<file path="src/rtl/gpio_pkg.sv">
// Shared constants for the GPIO interrupt block: register map and filter default.
package gpio_pkg;

    localparam int FILT_CYCLES_DEF = 4;

    localparam logic [2:0] ADDR_MASK = 3'd0;
    localparam logic [2:0] ADDR_RISE = 3'd1;
    localparam logic [2:0] ADDR_FALL = 3'd2;
    localparam logic [2:0] ADDR_PEND = 3'd3;
    localparam logic [2:0] ADDR_PIN  = 3'd4;
    localparam logic [2:0] ADDR_FILT = 3'd5;

endpackage

</file>
<file path="src/rtl/gpio_filter_bit.sv">
// One GPIO input: 2-flop synchronizer followed by an optional stability filter.
module gpio_filter_bit
    import gpio_pkg::*;
#(
    parameter int FILT_CYCLES = FILT_CYCLES_DEF
) (
    input  logic clock,
    input  logic resetn,
    input  logic pin,
    input  logic en,
    output logic filt
);

    localparam logic [3:0] CNT_LAST = 4'(FILT_CYCLES - 1);

    logic       sync1;
    logic       sync2;
    logic [3:0] cnt;
    logic       en_q;

    always_ff @(posedge clock or negedge resetn) begin
        if (!resetn) begin
            sync1 <= 1'b0;
            sync2 <= 1'b0;
            cnt   <= '0;
            filt  <= 1'b0;
            en_q  <= 1'b0;
        end else begin
            sync1 <= pin;
            sync2 <= sync1;
            en_q  <= en;
            // A change of the enable restarts the count and holds filt for that cycle.
            if (en != en_q) begin
                cnt <= '0;
            end else if (!en) begin
                cnt  <= '0;
                filt <= sync2;
            end else if (sync2 != filt) begin
                if (cnt == CNT_LAST) begin
                    filt <= sync2;
                    cnt  <= '0;
                end else begin
                    cnt <= cnt + 4'd1;
                end
            end else begin
                cnt <= '0;
            end
        end
    end

endmodule

</file>
<file path="src/rtl/gpio_irq.sv">
// Avalon-MM GPIO input block with per-bit filtering, edge detection and a level interrupt.
module gpio_irq
    import gpio_pkg::*;
#(
    parameter int FILT_CYCLES = FILT_CYCLES_DEF
) (
    input  logic        clock,
    input  logic        resetn,
    input  logic [2:0]  address,
    input  logic [31:0] writedata,
    input  logic        write,
    input  logic        read,
    input  logic        chipselect,
    output logic [31:0] readdata,
    output logic        waitrequest,
    input  logic [31:0] pin_in,
    output logic        irq
);

    logic [31:0] mask;
    logic [31:0] rise_en;
    logic [31:0] fall_en;
    logic [31:0] pend;
    logic [31:0] filt_en;
    logic [31:0] filt;
    logic [31:0] prev;
    logic [31:0] rise;
    logic [31:0] fall;
    logic [31:0] set_evt;
    logic [31:0] w1c;
    logic        wr_en;
    logic        unused_read;

    // Reads are purely combinational on chipselect, so the read strobe carries no information.
    assign unused_read = read;
    assign waitrequest = 1'b0;

    for (genvar i = 0; i < 32; i++) begin : g_bit
        gpio_filter_bit #(
            .FILT_CYCLES(FILT_CYCLES)
        ) u_filter (
            .clock (clock),
            .resetn(resetn),
            .pin   (pin_in[i]),
            .en    (filt_en[i]),
            .filt  (filt[i])
        );
    end

    assign wr_en   = write & chipselect;
    assign rise    = filt & ~prev;
    assign fall    = ~filt & prev;
    assign set_evt = mask & ((rise & rise_en) | (fall & fall_en));
    assign w1c     = (wr_en && address == ADDR_PEND) ? writedata : '0;

    always_ff @(posedge clock or negedge resetn) begin
        if (!resetn) begin
            mask    <= '0;
            rise_en <= '0;
            fall_en <= '0;
            filt_en <= '0;
            pend    <= '0;
            prev    <= '0;
        end else begin
            if (wr_en) begin
                case (address)
                    ADDR_MASK: mask    <= writedata;
                    ADDR_RISE: rise_en <= writedata;
                    ADDR_FALL: fall_en <= writedata;
                    ADDR_FILT: filt_en <= writedata;
                    default:   ;
                endcase
            end
            prev <= filt;
            // A new event on the same edge as a clear keeps the bit pending.
            pend <= (pend & ~w1c) | set_evt;
        end
    end

    always_comb begin
        readdata = '0;
        if (chipselect) begin
            case (address)
                ADDR_MASK: readdata = mask;
                ADDR_RISE: readdata = rise_en;
                ADDR_FALL: readdata = fall_en;
                ADDR_PEND: readdata = pend;
                ADDR_PIN:  readdata = filt;
                ADDR_FILT: readdata = filt_en;
                default:   readdata = '0;
            endcase
        end
    end

    assign irq = |(pend & mask);

endmodule

</file>
<file path="config.mk">
export PLATFORM = ihp-sg13g2
export DESIGN_NAME = gpio_irq
export DESIGN_NICKNAME = d
export VERILOG_FILES = /design/src/rtl/gpio_pkg.sv /design/src/rtl/gpio_filter_bit.sv /design/src/rtl/gpio_irq.sv
export SDC_FILE = /design/constraint.sdc
export NUM_CORES = 1
export LEC_CHECK = 0
export BUFFER_PORTS_ARGS = -buffer_cell sg13g2_buf_1
export CORE_MARGIN = 24
export CORE_UTILIZATION = 53
export DETAILED_ROUTE_END_ITERATION = 8
export GPL_TIMING_DRIVEN = 0
export MAX_ROUTING_LAYER = Metal4
export PLACE_DENSITY_LB_ADDON = 0.12
export REMOVE_ABC_BUFFERS = 1
export SYNTH_ARGS = -nofsm -noshare
export SYNTH_HDL_FRONTEND = slang
export SYNTH_SLANG_ARGS = --single-unit
</file>
<file path="constraint.sdc">
create_clock -name clock -period 1.1 [get_ports clock]
set_clock_uncertainty 0.05 [all_clocks]
set_input_delay 0.055 -clock clock [delete_from_list [all_inputs] [get_ports clock]]
set_output_delay 0.055 -clock clock [all_outputs]
set_load 0.02 [all_outputs]
</file>
# Yosys cells after proc, flatten, opt, wreduce, memory -nomap -nowiden
# Index checks and enable logic that the tools add are counted.
# Widths: inputs -> output; s select.
[word_totals] out_inout_bits=34 ff_bits=448 wordCells=674 in_bits=72
[op_classes] muxes=227 add_sub_neg=32 n_eq_ne=165 bitwise=45 n_reduce_logical=39
[op_table] op="$mux 4" n=128
[op_table] op="$and 32x32->32" n=7
[op_table] op="$pmux 32 s6" n=1
[op_table] op="$add 4x1->4 const B" n=32
[op_table] op="$eq 4x2->1 const B" n=32
[op_table] op="$ne 2x1->1 const B" n=64
[op_table] op="$mux 1" n=96
[op_table] op="$not 32->32" n=3
[op_table] op="$reduce_and 3->1" n=32
[op_table] op="$mux 32" n=2
[op_table] op="$ne 1x1->1" n=64
[op_table] op="$or 32x32->32" n=2
[op_table] op="$not 1->1" n=32
[op_table] op="$reduce_or 32->1" n=1
[op_table] op="$reduce_and 2->1" n=4
[op_table] op="$eq 3x2->1 const B" n=2
[op_table] op="$eq 3x3->1 const B" n=2
[op_table] op="$eq 3x1->1 const B" n=1
[op_table] op="$logic_not 3->1" n=1
[op_table] op="$and 1x1->1" n=1
[op_table] op="$logic_and 1x1->1" n=1

# Depth between registers and ports, before layout
# Gate-level depths: netlist of the first run.
[logic_depth] ltp_word=6 mapped_depth=7

# Hierarchy
# A second synthesis of the first run with hierarchy kept.
[hier_totals] cells_unflattened=1805 area_unflattened_um2=36807.4
[by_module_without_submodules] module="gpio_filter_bit" area_per_inst_um2=613.3 cells_per_inst=31 instances=32 seq_area_each_um2=391.9
[by_module_without_submodules] module="gpio_irq" area_per_inst_um2=17182.8 cells_per_inst=813 instances=1 seq_area_each_um2=9405.8

# Worst setup path before layout of the first run
# No wires, ideal clock.
[synth_path] path_kind="in2reg" start="in chipselect" end="reg filt_en[10]" t_arrival_ns=0.756 setup_slack_ns=0.172 setup_ns=0.122 path_buffers=3 cell_stages=7 cell_sequence="buf_8 -> nor2b_2 -> nand2_2 -> nor3_2 -> buf_8 -> buf_16 -> mux2_1"
[synth_between] elab_chain_len=2
[synth_lines] item="start, declared" line_no="gpio_irq.sv:13" source="input logic chipselect,"
[synth_lines] item="$and 1x1->1" line_no="gpio_irq.sv:50" source="assign wr_en = write & chipselect;"
[synth_lines] item="$reduce_and 2->1 (no source line)"
[synth_lines] item="end signal, assigned" line_no="gpio_irq.sv:70" source="ADDR_FILT: filt_en <= writedata;"
[synth_lines] item="end, declared" line_no="gpio_irq.sv:24" source="logic [31:0] filt_en;"
# Every way passes these cells.
# A chain may end at the register's enable or synchronous reset.

# Worst setup path after layout of the first run
[layout_path] start="reg pend[16]" end="out irq"
[layout_between] elab_chain_len=2
[layout_lines] item="start, declared" line_no="gpio_irq.sv:23" source="logic [31:0] pend;"
[layout_lines] item="start signal, assigned" line_no="gpio_irq.sv:76" source="pend <= (pend & ~w1c) | set_evt;"
[layout_lines] item="$and 32x32->32" line_no="gpio_irq.sv:95" source="assign irq = |(pend & mask);"
[layout_lines] item="$reduce_or 32->1" line_no="gpio_irq.sv:95"
[layout_lines] item="end, declared" line_no="gpio_irq.sv:17" source="output logic irq"
# Every way passes these cells.

==> metrics.txt, run 1 <==
status finished with violations; violated checks negative setup slack; worst relative slew slack 0.8470; Slowest cell on crit path nand4_1; Area growth, synth to finish 16.03%; antenna-violating nets left 0; Post-synth top flop dfrbpq_1; Critical Path RT 1.00 ns; gpl congestion 0.6006; global route overflow 0; final worst-path setup slack -0.3857 ns; Worst setup SP type register; worst-margin pin slew 0.3837 ns; Mapped Cells 1751; reg2reg setup slack 0.11 ns; Worst VDD drop 20.79 mV; initial antenna violation count 0; Port Buf Inserts 103; Cells after DPL 1829; share of layout cells above drive strength 1 0.1781; total CTS buffers 65; vias in the first global route 14024; total number of clock tree sinks 448; CTS tree done; gr usage total 0.1203; P_leak 1910 nW; routed vias/inst 6.444; I/O pins 106; period utilization 1.351; DR iter-0 viols 660; max-fanout violation count 0; fillcell total 3117; worst reg-to-reg path cell count 5; hold_sp pin_in[30]; post-layout util 0.6285; Final setup violation count 15; crit path DAT 1.38 ns; first-pass GRT wire length 100.6 mm; Cells on Worst Hold Path 2; RSZ-0062 raised after global routing yes; initial core utilization 0.5417; Clock Tree Buf Depth 3; Pre-antenna DRT Iters 4; hpwl dp 45.71 mm; # rows 68; Diodes inserted 0; Multi-input gate area 12610 um2; final cell count without fillers 2027; Crit path largest cell delay 0.28 ns; worst hold path class primary input to register; critical-path cell list a22oi_1, nand4_1, or4_1, buf_8; Via Count 13062; worst-skew pair later-pin latency 0.35 ns; Die Area 96490 um2; CTS root buf buf_8; final hold viol count 0; n_taps 0; Synth cell types 34; Post-layout nets 2101; wire per inst 32.12 um; largest net degree at the start of global routing 9; Die H 310.6 um; Worst-path clk slew 0.03 ns; commonest non-fill, non-tap cell in the layout dfrbpq_1; f_max 673.1 MHz; FF-to-FF End g_bit[10].u_filter.filt; most frequent cells in the layout dfrbpq_1 (318), buf_1 (211), mux2_1 (207); Post-route DRC 0; Cell Area, Synth 36560 um2; register area share after synthesis 0.6003; WHS Endpoint g_bit[30].u_filter.sync1; synth warn 1; FF/Latch Area 22180 um2; max-cap violations 0; final wirelength 65.11 mm; Power Dens Cells 1079 nW/um2; Period minus WS final 1.486 ns; worst-path fanout max 2; average cell area after synthesis 20.88 um2; Core Area 67490 um2; Critical Path Sink Type output port; Yosys reg bits 448; Setup Crit Path Kind register to output port; Die X 310.6 um; fin. max-slew vios 0; reg2reg start filt_en[10]; H-tree lvl count 3
-- worst max-delay path, delay by kind of cell, from the launching register on --
family                 cells  cell delay (ns)
and+or+nand+nor            2             0.56
DFF                        1             0.18
AOI/OAI and AO/OA          1             0.18
buffers and inverters      1             0.10
-- cells by family after synthesis --
kind of cell / after synthesis / share of synthesized area
and+or+nand+nor: 465 / 0.1134
DFF: 448 / 0.6003
AOI/OAI and AO/OA: 284 / 0.07625
buffers and inverters: 242 / 0.06065
muxes: 215 / 0.1111
xor gates and xnor gates: 96 / 0.03812
other: 1 / 0.0001985
-- synthesized netlist by cell type (all sizes together), types with 32 or more instances --
| cell type | n | area (um2) |
|---|---|---|
| nand2 | 144 | 1052 |
| or4 | 32 | 464.5 |
| buf | 174 | 1843 |
| mux2 | 207 | 3756 |
| o21ai | 97 | 880.0 |
| a21oi | 116 | 1052 |
| a21o | 32 | 406.4 |
| nand2b | 45 | 408.2 |
| xor2 | 63 | 914.5 |
| a22oi | 32 | 347.2 |
| inv | 68 | 373.8 |
| nand3b | 35 | 444.5 |
| xnor2 | 33 | 479.0 |
| nand4 | 34 | 370.1 |
| nor2 | 116 | 849.1 |
| dfrbpq | 448 | 21950 |
| nand3 | 33 | 299.4 |
-- metal layers --
metal | up-vias | track usage | wire [um]
Metal5 | - | - | 0
Metal4 | 0 | 0.0002186 | 882
Metal3 | 148 | 0.1418 | 29000
Metal2 | 6050 | 0.2134 | 35230
Metal1 | 6864 | - | -
-- flip-flops by register name, indices dropped and copies added, names as in the netlist --
register              count
pend                     32
prev                     32
g_bit.u_filter.en_q      32
g_bit.u_filter.filt      32
g_bit.u_filter.cnt      128
filt_en                  32
rise_en                  32
g_bit.u_filter.sync1     32
fall_en                  32
g_bit.u_filter.sync2     32
mask                     32
-- worst max path at each step --
stage | startpoint | endpoint | slack (ns) | cells past startpoint
finish | pend[16] | irq | -0.39 | 4
global route | pend[16] | irq | -0.55 | 4
CTS | pend[16] | irq | -0.51 | 4
floorplan | write | fall_en[0] | -1.09 | 3
global placement | resetn | g_bit[29].u_filter.sync2 | -9.99 | 1
detailed placement | address[0] | filt_en[7] | -1.70 | 12
-- power breakdown --
group | total [mW] | internal, mW | switching, mW
registers | 27.9 | 26.3 | 1.59
clock network | 12.4 | 7.94 | 4.50
logic | 5.46 | 3.07 | 2.40
total | 45.8 | 37.3 | 8.48
-- cell type report --
type / instances / area share
flip-flops and latches: 448 / 0.5229
repair buffers: 385 / 0.1058
inverters: 68 / 0.009025
tie cells: 1 / 0.0001711
multi-input cells: 1060 / 0.2972
clock buffers: 65 / 0.06489
-- stage by stage --
| stage | TNS, ns | power [mW] | instance area, um2 | hold slack, ns | worst slack, ns |
|---|---|---|---|---|---|
| after CTS | -1.919 | 45.70 | 42040 | 0.06927 | -0.5087 |
| after floorplan | -71.12 | 30.62 | 34710 | 0.03723 | -1.094 |
| after global routing | -3.759 | 47.26 | 42420 | 0.04960 | -0.5489 |
| after detailed placement | -279.75 | 32.34 | 36540 | 0.08899 | -1.698 |
| after global placement | -4972.79 | 33.05 | 35460 | 0.08834 | -9.991 |
| final | -0.8603 | 45.76 | 42420 | 0.1066 | -0.3857 |
-- repair_timing --
action	in CTS	in global routing
setup endpoints to repair	232	54
setup buffers	52	22
endpoints found under the hold margin	192	0
pin swaps	52	40
hold buffers	64	0
gates resized for setup	323	48
Note: power is estimated with default switching activity, not from simulation.
==> inputs of run 2 (changes only) <==
ABC_AREA = 1   (was default)
==> metrics.txt, run 2 <==
status finished with violations; violated checks negative setup slack; combinational share of power 0.116 (-0.003); Cell Area, Synth 36880 um2 (+0.89%); Via Count 15844 (+21%); fillcell total 3285 (+5.4%); global route overflow 0 (unchanged); Area growth, synth to finish 19.64%; commonest non-fill, non-tap cell in the layout nand2_1; Critical Path Sink Type output port; CP most frequent cell nand2_2; worst-path fanout max 3 (+1); most frequent cell after synthesis nand2_1; max-fanout violation count 0 (unchanged); # rows 69 (+1.5%); register area share after synthesis 0.5950 (-0.005306); Port Buf Inserts 103 (unchanged); initial antenna violation count 0 (unchanged); CTS tree done; Pre-antenna DRT Iters 5 (+1); hold_sp address[2]; period utilization 1.147 (-0.2039); antenna-violating nets left 0 (unchanged); RSZ-0062 raised after global routing yes; Metal2 WL 36.89 mm (+4.7%); Cells after DPL 2436 (+33%); n_taps 0 (unchanged); fin. max-slew vios 0 (unchanged); CTS root buf buf_8; Crit path largest cell delay 0.19 ns (-0.09 ns); reg2reg start g_bit[31].u_filter.filt; Critical Path RT 1.00 ns (about the same); worst hold path class primary input to register; critical path buffer and inverter count 1 (unchanged); routed wl Metal4 2.046 mm (+130%); critical-path cell list nand2_2, o21ai_1, nor2_2, nand2_2, nor2_2, nand2_2, buf_8; routed vias/inst 6.080 (-5.7%); Die Area 97220 um2 (+0.75%); Mapped Cells 2257 (+29%); worst-margin pin slew 0.3836 ns (-0.000006914 ns); final wirelength 69.53 mm (+6.8%); Die X 311.8 um (+0.38%); Clock Tree Buf Depth 3 (unchanged); Post-route DRC 0 (unchanged); Die H 311.8 um (+0.38%); Diodes inserted 0 (unchanged); f_max 792.7 MHz (+18%); Synth area leaders dfrbpq_1 (60%), nand2_1 (11%), o21ai_1 (5.9%); hpwl dp 50.50 mm (+10%); Post-layout nets 2680 (+28%); worst hold margin 0.05050 ns (-0.05609 ns); Period minus WS final 1.261 ns (-0.2242 ns); switching pwr 9.248 mW (+9.1%); WHS Endpoint fall_en[9]; average cell area after synthesis 16.34 um2 (-22%); Largest Register g_bit.u_filter.cnt; worst-skew pair later-pin latency 0.35 ns (about the same); Slowest cell on crit path dfrbpq_2; total number of clock tree sinks 448 (unchanged); setup_tns -0.9415 ns (-0.08114 ns); H-tree lvl count 3 (unchanged); FF-to-FF End g_bit[31].u_filter.filt; final cell count without fillers 2606 (+29%); worst relative slew slack 0.8470 (about the same); DR iter-0 viols 849 (+29%); list of most frequent post-synthesis cells nand2_1 (572), dfrbpq_1 (448), o21ai_1 (241); synth warn 1 (unchanged); I/O pins 106 (unchanged); post-synth top area cell dfrbpq_1; Seq pwr share 0.614 (+0.005); Synth cell types 21 (-38%); final worst-path setup slack -0.1615 ns (+0.2242 ns); final hold viol count 0 (unchanged); Core Area 68730 um2 (+1.8%); Worst setup SP type register; share of layout cells above drive strength 1 0.1738 (-0.004266); Cells on Worst Hold Path 5 (+3); wire per inst 26.68 um (-17%); placed inst area 37420 um2 (+2.4%); worst reg-to-reg path cell count 7 (+2); Synth top area share 0.5950 (-0.005306); Sw Ratio 0.2014 (+0.01607); gpl congestion 0.6116 (+1.8%); Post-synth top flop dfrbpq_1; Worst-path clk slew 0.03 ns (about the same); max reg flops 128 (unchanged); cell internal pwr 36.68 mW (-1.6%); initial core utilization 0.5366 (-0.005070); Power Dens Cells 1041 nW/um2 (-3.5%); clock network fraction of design power 0.270 (-0.002); total CTS buffers 65 (unchanged); gr usage total 0.1271 (+0.006751); most frequent cells in the layout nand2_1 (512), dfrbpq_1 (392), o21ai_1 (241); fin area 44130 um2 (+4.0%); first-pass GRT wire length 107.6 mm (+7.0%); Setup Crit Path Kind register to output port; P_leak 1878 nW (-1.7%); crit path DAT 1.16 ns (-0.22 ns); largest net degree at the start of global routing 9 (unchanged); vias in the first global route 16106 (+15%); DR WL Metal3 30.60 mm (+5.5%); Worst path top cell family by delay simple AND/OR/NAND/NOR gates; Yosys reg bits 448 (unchanged); reg2reg setup slack 0.13 ns (+0.02 ns); Final setup violation count 28 (+13); max-cap violations 0 (unchanged); Worst VDD drop 60.69 mV (+190%); total power draw 45.93 mW (+0.37%)
run 2: cell count changes in the layout (fill, tap and decap cells not counted), sizes merged, moves of 63 or more:
| cell | delta |
|---|---|
| inv | +172 |
| mux2 | -207 |
| nand2 | +458 |
| nand3 | +71 |
| nor3 | +121 |
| o21ai | +144 |
| xor2 | -63 |
run 2: how the worst max path moves through the flow:
stage                     from                   endpoint  slack [ns]  depth (start not counted)
floorplan           address[0]                 rise_en[0]       -0.96                          4
CTS                   mask[28]                        irq       -0.18                          7
detailed placement  address[2]                rise_en[10]       -1.64                         12
global route          pend[10]                        irq       -0.26                          7
global placement        resetn  g_bit[13].u_filter.cnt[0]       -9.89                          1
finish                pend[28]                        irq       -0.16                          7
run 2: final cells by class:
cell class | count | area (um2) | share of cell area
Inverter | 240 | 1339 | 0.03034
Sequential cell | 448 | 22050 | 0.4997
Multi-Input combinational cell | 1470 | 12780 | 0.2897
Timing Repair Buffer | 382 | 5198 | 0.1178
Tie cell | 1 | 7.258 | 0.0001645
Clock buffer | 65 | 2752 | 0.06237
run 2: stage by stage:
| stage | utilization | setup WS [ns] |
|---|---|---|
| 4_1_cts | 0.6349 | -0.1822 |
| 2_1_floorplan | - | -0.9622 |
| 3_5_place_dp | 0.5444 | -1.645 |
| 6_report | 0.6420 | -0.1615 |
| 5_1_grt | 0.6420 | -0.2586 |
| 3_3_place_gp | 0.5261 | -9.892 |
run 2: routing by layer:
metal   track usage  vias to the layer above  part of all wire
Metal5            -                        -                 0
Metal4            0                        0             0.029
Metal3       0.1493                      314              0.44
Metal2       0.2262                     7231              0.53
Metal1            -                     8299                 -
run 2: cells by family (layout without fill, tap and decap cells):
group	after synthesis	in the layout	share of synthesized area
AO/OA/AOI/OAI	405	405	0.09962
buffers and inverters	338	687	0.07600
flip-flops	448	448	0.5950
other	1	1	0.0001968
AND/OR/NAND/NOR	1065	1065	0.2291
run 2: what timing repair did:
item,CTS,global route
resized for setup,411,79
pin swaps,61,56
endpoints found under the hold margin,184,0
setup endpoints to repair,201,108
hold buffers,64,0
gates cloned,0,0
setup buffers,34,22
run 2: power groups by stage:
| stage | Sequential (mW) | Combinational, mW | Clock, mW |
|---|---|---|---|
| floorplan | 27.6 | 3.00 | 0 |
| global placement | 29.0 | 4.02 | 0 |
| detailed placement | 28.2 | 4.27 | 0 |
| CTS | 28.1 | 5.08 | 12.5 |
| global route | 28.5 | 5.95 | 13.1 |
| finish | 28.2 | 5.31 | 12.4 |
run 2: worst register-to-register path, stage by stage, from the launching register on:
cell	delay [ns]
dfrbpq_2	0.20
buf_1	0.14
nor2_1	0.07
nor3_1	0.16
nand2_1	0.10
nand2_1	0.05
nand2_1	0.05
nand2_1	0.03
==> inputs of run 3 (changes only) <==
MAX_ROUTING_LAYER = default   (was Metal4)
==> metrics.txt, run 3 (same netlist as run 2, synthesis figures left out) <==
DR iter-0 viols 886 (+4.4%); P_leak 1876 nW (-0.11%); Diodes inserted 0 (unchanged); Die Area 97220 um2 (unchanged); final hold viol count 0 (unchanged); placed inst area 37420 um2 (unchanged); Critical Path RT 1.00 ns (about the same); final worst-path setup slack -0.1747 ns (-0.01321 ns); worst relative slew slack 0.8444 (-0.002623); I/O pins 106 (unchanged); violated checks negative setup slack; Cells on Worst Hold Path 5 (unchanged); max-fanout violation count 0 (unchanged); H-tree lvl count 3 (unchanged); max-cap violations 0 (unchanged); initial antenna violation count 0 (unchanged); Largest Register g_bit.u_filter.cnt; gr usage total 0.09200 (-0.03508); reg2reg start g_bit[31].u_filter.filt; RSZ-0062 raised after global routing yes; final cell count without fillers 2606 (unchanged); final wirelength 69.62 mm (+0.13%); Core Area 68730 um2 (unchanged); CP most frequent cell nand2_2; fin. max-slew vios 0 (unchanged); critical-path cell list nand2_1, o21ai_1, nor2_1, nand2_2, nor2_2, nand2_2, buf_8; Worst-path clk slew 0.03 ns (about the same); initial core utilization 0.5366 (unchanged); Worst path top cell family by delay simple AND/OR/NAND/NOR gates; # rows 69 (unchanged); Period minus WS final 1.275 ns (+0.01321 ns); Die H 311.8 um (unchanged); antenna-violating nets left 0 (unchanged); gpl congestion 0.4954 (-19%); Worst setup SP type register; setup_tns -1.238 ns (-0.2964 ns); Setup Crit Path Kind register to output port; worst-margin pin slew 0.3902 ns (+0.006577 ns); reg2reg setup slack 0.13 ns (about the same); most frequent cells in the layout nand2_1 (511), dfrbpq_1 (392), o21ai_1 (241); Worst VDD drop 60.49 mV (-0.33%); n_taps 0 (unchanged); Pre-antenna DRT Iters 5 (unchanged); post-layout util 0.6420 (about the same); period utilization 1.159 (+0.01201); first-pass GRT wire length 107.4 mm (-0.20%); total number of clock tree sinks 448 (unchanged); worst-path fanout max 4 (+1); Crit path largest cell delay 0.20 ns (about the same); crit path DAT 1.17 ns (about the same); max reg flops 128 (unchanged); f_max 784.5 MHz (-1.0%); Post-layout nets 2680 (unchanged); worst-skew pair later-pin latency 0.35 ns (about the same); Die X 311.8 um (unchanged); commonest non-fill, non-tap cell in the layout nand2_1; Cells after DPL 2436 (unchanged); Area growth, synth to finish 19.64% (about the same); total CTS buffers 65 (unchanged); Post-route DRC 0 (unchanged); Port Buf Inserts 103 (unchanged); share of layout cells above drive strength 1 0.1754 (+0.001535); critical path buffer and inverter count 1 (unchanged); Critical Path Sink Type output port; global route overflow 0 (unchanged); fin area 44130 um2 (about the same); Power Dens Cells 1041 nW/um2 (about the same); total power draw 45.95 mW (about the same); hpwl dp 50.50 mm (unchanged); Slowest cell on crit path dfrbpq_2; WHS Endpoint fall_en[9]; Via Count 15868 (+0.15%); CTS tree done; worst reg-to-reg path cell count 7 (unchanged); routed vias/inst 6.089 (+0.15%); Clock Tree Buf Depth 3 (unchanged); hold_sp address[2]; FF-to-FF End g_bit[31].u_filter.filt; vias in the first global route 15982 (-0.77%); status finished with violations; wire per inst 26.72 um (+0.13%); largest net degree at the start of global routing 9 (unchanged); Final setup violation count 31 (+11%); worst hold path class primary input to register; CTS root buf buf_8
-- run 3: layout make-up --
type | instances | area [um2]
fill | 3296 | 24610
sequential | 448 | 22050
multi-input combinational | 1470 | 12790
timing repair buffer | 382 | 5187
clock buffer | 65 | 2752
inverter | 240 | 1341
tie | 1 | 7.258
-- run 3: metrics by stage --
step | worst slack, ns | hold WS [ns]
after detailed placement | -1.645 | 0.08889
after global routing | -0.2557 | 0.03908
after CTS | -0.1822 | 0.01802
after floorplan | -0.9622 | 0.03723
after global placement | -9.892 | 0.08884
final | -0.1747 | 0.04115
-- run 3: worst max-delay path by stage --
stage                     startpoint                         to  slack, ns  cells past startpoint
after floorplan           address[0]                 rise_en[0]      -0.96                      4
after global placement        resetn  g_bit[13].u_filter.cnt[0]      -9.89                      1
after CTS                   mask[28]                        irq      -0.18                      7
after global routing        pend[10]                        irq      -0.26                      7
final                       mask[19]                        irq      -0.17                      7
after detailed placement  address[2]                rise_en[10]      -1.64                     12
-- run 3: worst reg2reg max path, stage by stage (launching register included) --
cell	delay, ns
dfrbpq_2	0.20
buf_1	0.14
nor2_1	0.07
nor3_1	0.17
nand2_1	0.11
nand2_1	0.05
nand2_1	0.05
nand2_1	0.03
-- run 3: repair_timing --
item,4_1_cts,5_1_grt
endpoints found under the hold margin,184,0
cloned,0,0
pin swaps,61,52
hold buffers,64,0
gates resized for setup,411,83
setup buffers,34,21
setup endpoints to repair,201,108
-- run 3: metal layers --
metal,up-vias,routed length (um),part of all wire,global-route usage
Metal3,304,30760,0.44,0.1492
Metal5,-,23,0.00033,0
Metal2,7263,37060,0.53,0.2263
Metal1,8299,-,-,-
Metal4,2,1783,0.026,0
-- run 3: report_power, final --
group / total [mW] / switching (mW) / internal, mW
Sequential: 28.2 / 1.79 / 26.4
Clock: 12.4 / 4.50 / 7.94
Combinational: 5.31 / 2.97 / 2.34
